[src/rtl/wb_regfile.sv]
// rtl/wb_regfile.sv - MEM/WB write-back select, 2R1W register file with write-first bypass, debug port, commit counter
//
// Purpose:
//   Selects the write-back value (load data or ALU result), commits it to the
//   architectural register array and serves the decode stage's two read ports.
//   A read that hits the register being written this cycle returns the new
//   value. Register 0 is hardwired to zero. A debug read port shows the array
//   contents only, and WbCount counts committed writes.
//
// Ports:
//   clk        clock, all state changes on posedge
//   rst        asynchronous active-low reset
//   RegWriteW  W-stage register write enable
//   MemtoRegW  1 selects ReadDataW, 0 selects ALUOutW
//   ReadDataW  W-stage load data
//   ALUOutW    W-stage ALU result
//   WriteRegW  W-stage destination register
//   A1, A2     decode read addresses
//   RD1, RD2   decode read data (combinational, bypassed)
//   ResultW    selected write-back value
//   DbgAddr    debug read address
//   DbgData    debug read data (array only, no bypass)
//   WbCount    number of committed register writes (wraps)

module wb_regfile #(
    parameter int DATA_W = 32,
    parameter int ADDR_W = 5,
    parameter int CNT_W  = 32
) (
    input  logic              clk,
    input  logic              rst,
    input  logic              RegWriteW,
    input  logic              MemtoRegW,
    input  logic [DATA_W-1:0] ReadDataW,
    input  logic [DATA_W-1:0] ALUOutW,
    input  logic [ADDR_W-1:0] WriteRegW,
    input  logic [ADDR_W-1:0] A1,
    input  logic [ADDR_W-1:0] A2,
    output logic [DATA_W-1:0] RD1,
    output logic [DATA_W-1:0] RD2,
    output logic [DATA_W-1:0] ResultW,
    input  logic [ADDR_W-1:0] DbgAddr,
    output logic [DATA_W-1:0] DbgData,
    output logic [CNT_W-1:0]  WbCount
);

    localparam int              NREGS   = 1 << ADDR_W;
    localparam logic [CNT_W-1:0] CNT_ONE = {{(CNT_W-1){1'b0}}, 1'b1};

    logic [DATA_W-1:0] regs [NREGS];
    logic              commit;

    assign ResultW = MemtoRegW ? ReadDataW : ALUOutW;

    // rst is folded in so that the bypass is also dead while reset is held,
    // not just the array update.
    assign commit = rst & RegWriteW & (WriteRegW != '0);

    always_ff @(posedge clk or negedge rst) begin
        if (!rst) begin
            for (int i = 0; i < NREGS; i++) begin
                regs[i] <= '0;
            end
            WbCount <= '0;
        end else if (commit) begin
            regs[WriteRegW] <= ResultW;
            WbCount         <= WbCount + CNT_ONE;
        end
    end

    // Each port resolves independently: $0 first, then the write-first bypass,
    // then the array.
    always_comb begin
        RD1 = regs[A1];
        if (A1 == '0) begin
            RD1 = '0;
        end else if (commit && (WriteRegW == A1)) begin
            RD1 = ResultW;
        end
    end

    always_comb begin
        RD2 = regs[A2];
        if (A2 == '0) begin
            RD2 = '0;
        end else if (commit && (WriteRegW == A2)) begin
            RD2 = ResultW;
        end
    end

    assign DbgData = (DbgAddr == '0) ? '0 : regs[DbgAddr];

endmodule

[config.mk]
export PLATFORM = ihp-sg13g2
export DESIGN_NAME = wb_regfile
export DESIGN_NICKNAME = d
export VERILOG_FILES = /design/src/rtl/wb_regfile.sv
export SDC_FILE = /design/constraint.sdc
export NUM_CORES = 2
export LEC_CHECK = 0
export BUFFER_PORTS_ARGS = -buffer_cell sg13g2_buf_2
export CAP_MARGIN = 20
export CORE_UTILIZATION = 55
export CTS_CLUSTER_DIAMETER = 50
export DETAILED_ROUTE_END_ITERATION = 6
export PLACE_DENSITY_LB_ADDON = 0.08
export SLEW_MARGIN = 20
export SYNTH_ARGS = -nofsm -noshare
export SYNTH_HDL_FRONTEND = slang
export SYNTH_SLANG_ARGS = --single-unit
[constraint.sdc]
create_clock -name clk -period 1.87 [get_ports clk]
set_input_delay 0.2805 -clock clk [delete_from_list [all_inputs] [get_ports clk]]
set_output_delay 0.2805 -clock clk [all_outputs]
set_load 0.02 [all_outputs]
==> out/results.txt <==
Least setup slack across all paths after layout: -0.3989 ns. Area share of the largest cell type after synthesis: 0.4297. The basic-gate share of the synthesized area counting and, or, nand and nor cells is 0.1199, and the average cell area after synthesis is 19.53 sq um.

The number of nets at the end of the flow was 7839. The worst setup slack before clock tree synthesis was -0.6358 ns. For the worst flop-to-flop path, the logic depth is 8. The run gives 389700 microns as the overall routed net length.

The worst hold slack came out at 0.2200 ns. The synthesized flop and latch total was 1024. In this run the count of I/O pins placed on the die edge is 248.

The clock reaches the later pin of the worst-skew pair after 0.43 ns. The number of antenna violations at the first check in global routing was 2. The logs give 0.5545 for the initial core utilization and 0.34 ns for the worst setup slack for register-to-register paths. The area growth from synthesis to layout is 34.53%. Share of the cycle needed by the critical path after routing: 1.213. The power density relative to cell area was 511.1 nW/um^2; the floorplan die width was 495.7 microns.

TritonCTS built the clock tree. Type of the most critical hold path: in2reg. Summed over all nets, the half-perimeter wirelength after detailed placement is 296000 microns. The slew at the pin closest to its max-slew limit is 0.6815 ns, and the global-route wire length before repair is 532300 microns. The number of vias per cell after detailed routing is 7.834. The clock passes through at most 4 buffers. The global-route usage over all layers was 0.1961; the clock net sink count was 1024. At the end of routability-driven placement, the weighted congestion stood at 0.5914. For the maximum operating frequency, the log shows 440.7 MHz. The biggest area contributor in the post-synthesis netlist is dfrbpq_1. Summing all multi-input logic gate instances after layout gives 58850 sq um. The sum of negative setup slack was -9.030 ns; the total standard cell area after synthesis was 116800 sq um. In this run the critical register-to-register path is launched from WbCount[6]$_DFFE_PN0P_. The detail route stage leaves a number of antenna-violating nets equal to 0. The tools report the net switching power figure as 0.01787 W. Internal power comes to 0.06241 W. In this run the static leakage power is 5076 nW. The floorplan has 121 rows. Counting the buffers created by CTS gives 217. For the fraction of the yosys area taken by sequential cells, the log shows 0.4297. The root buffer cell chosen for the clock tree is buf_16. In the post-synthesis netlist, the biggest area contributors are dfrbpq_1 (43%), mux4_1 (21%), a21oi_1 (7.4%).

The sum of internal, switching and leakage power was 0.08028 W. The synthesis warning total is 1, and the synthesized net count is 6065. The final global-route overflow total was 0; the xor/xnor cell area share of the yosys netlist was 0.005222.

Hold repair after CTS inserted 0 buffers. Leaving out fill and tap cells, the most frequent cell in the layout is nor2_1. The shortest period the worst path allows was 2.269 ns.

The flow ran to the end, but the final reports show violations. Share of total power in the clock network: 0.352. The total area inside the core boundary comes to 210500 sq um. The share of total power in sequential cells is 0.475, and the number of port buffers is 247.

The headroom to the max-slew limit came out at 0.7282. The clock-pin slew of the registers on the worst-case setup and hold paths came out at 0.02 ns. By area, the combinational part of the netlist is dominated by multiplexers.

Across all layers, the routed design uses 61570 vias. For the number of DRC violations after detailed-routing iteration 0, the log shows 6065. Across the placement rows, the number of tap cells is 0. The tools report the startpoint of the most critical hold path as ReadDataW[24].

In this run the worst path has a maximum fanout of 7. For the DRC violations left, the log shows 0. The path with the worst hold slack has its endpoint at regs[632]$_DFFE_PN0P_.

The repair_antennas step left the layout with diodes totalling 0. In this run the vertical extent of the chip is 495.7 microns. Category of the worst setup path launch point: an input port. The worst setup path is of the in2out kind. The switching part of the total power was 0.2226; the largest net degree at the start of global routing was 17. Counting the fill cells in the layout gives 8154. Setup violations remaining at the end of the flow were counted as 63. The number of cells traversed by the worst hold path is 4.

For the endpoint required time on the critical path, the log shows 1.59 ns. IR analysis of the VDD net gives a maximum drop of 48.42 mV. The H-tree was split into 5 levels.

The top cell types in the final layout, fill and taps aside, are nor2_1 (1045), a21oi_1 (926), buf_1 (858), dfrbpq_1 (667), mux4_1 (650). The die covers 245800 sq um. The final reports fail on fanout limit, setup timing. The run gives 0 as the total count of hold-check failures in the final report. At the worst endpoint, the arrival time is 1.99 ns. The final number of max-transition violations was 0; the post-synthesis compound-gate area fraction was 0.1210. For the max-fanout violation count, the log shows 1. The via count of the first global-routing pass was 57930; the count of unique library cells instantiated by Yosys was 36. Fraction of layout cells with a size suffix above 1: 0.2885. The run gives 0 as the number of maximum-capacitance constraint violations.

Clock skew on the completed layout was measured at 0.007253 ns. The number of detailed-routing iterations run before antenna repair was 5. The first element of the critical path was A2[0]. Setup repair after global routing could not meet its margin everywhere. The worst setup path is captured at an output pin. The endpoint identified for the worst register-to-register timing path is WbCount[31]$_DFFE_PN0P_.

The part of the total power dissipated in combinational logic is 0.174, and the multiplexer share of the synthesized area is 0.2496. Synthesis produced 5977 cells. Registers take 50810 sq um.

The routed wire length per instance was 49.58 microns.
## worst max-delay path, stage by stage
cell and delay [ns]:
buf_16 0.06, buf_16 0.08, buf_8 0.07, buf_8 0.07, buf_16 0.08, xor2_1 0.09
nor3_2 0.05, nand4_1 0.07, buf_4 0.13, inv_2 0.17, a221oi_1 0.50, a21o_1 0.23
buf_8 0.10
## how the worst max path moves through the flow
stage / endpoint / slack (ns) / cells past startpoint
6_report: RD2[31] / -0.40 / 13
5_1_grt: RD2[6] / -0.48 / 8
4_1_cts: RD2[31] / -0.33 / 6
3_5_place_dp: RD2[15] / -0.64 / 12
3_3_place_gp: RD2[15] / -0.67 / 12
2_1_floorplan: DbgData[10] / 0.18 / 7
## registers in the layout, indices dropped and copies added, names as in the netlist
register / cells
regs: 992
WbCount: 32
## metrics by stage
step,cells,area (sq um),util
CTS,7761,153900,0.7309
global placement,7237,134800,0.6403
finish,7860,157100,0.7460
detailed placement,7240,134800,0.6404
floorplan,5977,116800,-
global route,7860,157100,0.7460
## timing repair
item,4_1_cts,5_1_grt
setup buffers,220,122
gates resized for setup,848,357
pin swaps,195,164
endpoints found under the setup margin,103,102
## cell families after synthesis
| group | count (synthesis) |
|---|---|
| xor gates and xnor gates | 42 |
| DFF | 1024 |
| and+or+nand+nor | 1761 |
| muxes | 891 |
| AOI/OAI and AO/OA | 1477 |
| buffers and inverters | 782 |
## final cells by class
class                           count  share of cell area
Sequential cell                  1024              0.3235
Multi-Input combinational cell   4171              0.3747
Clock inverter                     67            0.003362
Timing Repair Buffer             2272              0.2239
Inverter                           65            0.002368
Clock buffer                      261             0.07219
## Yosys cell counts
cell	instances
nand2_2	1
buf_4	271
dfrbpq_1	1024
nor3_1	32
or3_1	5
nand2_1	225
a21o_1	4
mux4_1	650
nor3_2	1
a22oi_1	95
inv_1	62
o21ai_1	322
nand4_1	33
nand3_1	41
inv_2	3
or3_2	1
nand3b_1	10
a21oi_1	956
nor4_2	5
nor2b_1	83
buf_2	230
a221oi_1	100
nand2b_1	112
xor2_1	13
nor4_1	46
buf_1	169
and4_1	11
buf_8	47
mux2_1	241
and3_1	4
nor2_1	1088
or2_1	34
and2_1	18
nor2_2	3
xnor2_1	29
or4_1	8
## per-layer routing
| metal | routed length, microns | up-vias | track usage |
|---|---|---|---|
| Metal1 | - | 27070 | - |
| Metal2 | 172400 | 30310 | 0.4457 |
| Metal3 | 176100 | 4040 | 0.3200 |
| Metal4 | 39280 | 150 | 0.02874 |
| Metal5 | 1908 | - | 0.002488 |
## power groups by stage
| stage | Combinational (W) | Sequential, W | Clock, W |
|---|---|---|---|
| final | 0.0140 | 0.0381 | 0.0282 |
| after global routing | 0.0147 | 0.0383 | 0.0289 |
| after CTS | 0.0131 | 0.0378 | 0.0280 |
| after detailed placement | 0.0120 | 0.0378 | 0 |
| after global placement | 0.0118 | 0.0377 | 0 |
| after floorplan | 0.00792 | 0.0368 | 0 |
Power figures use the tool's default switching activity.
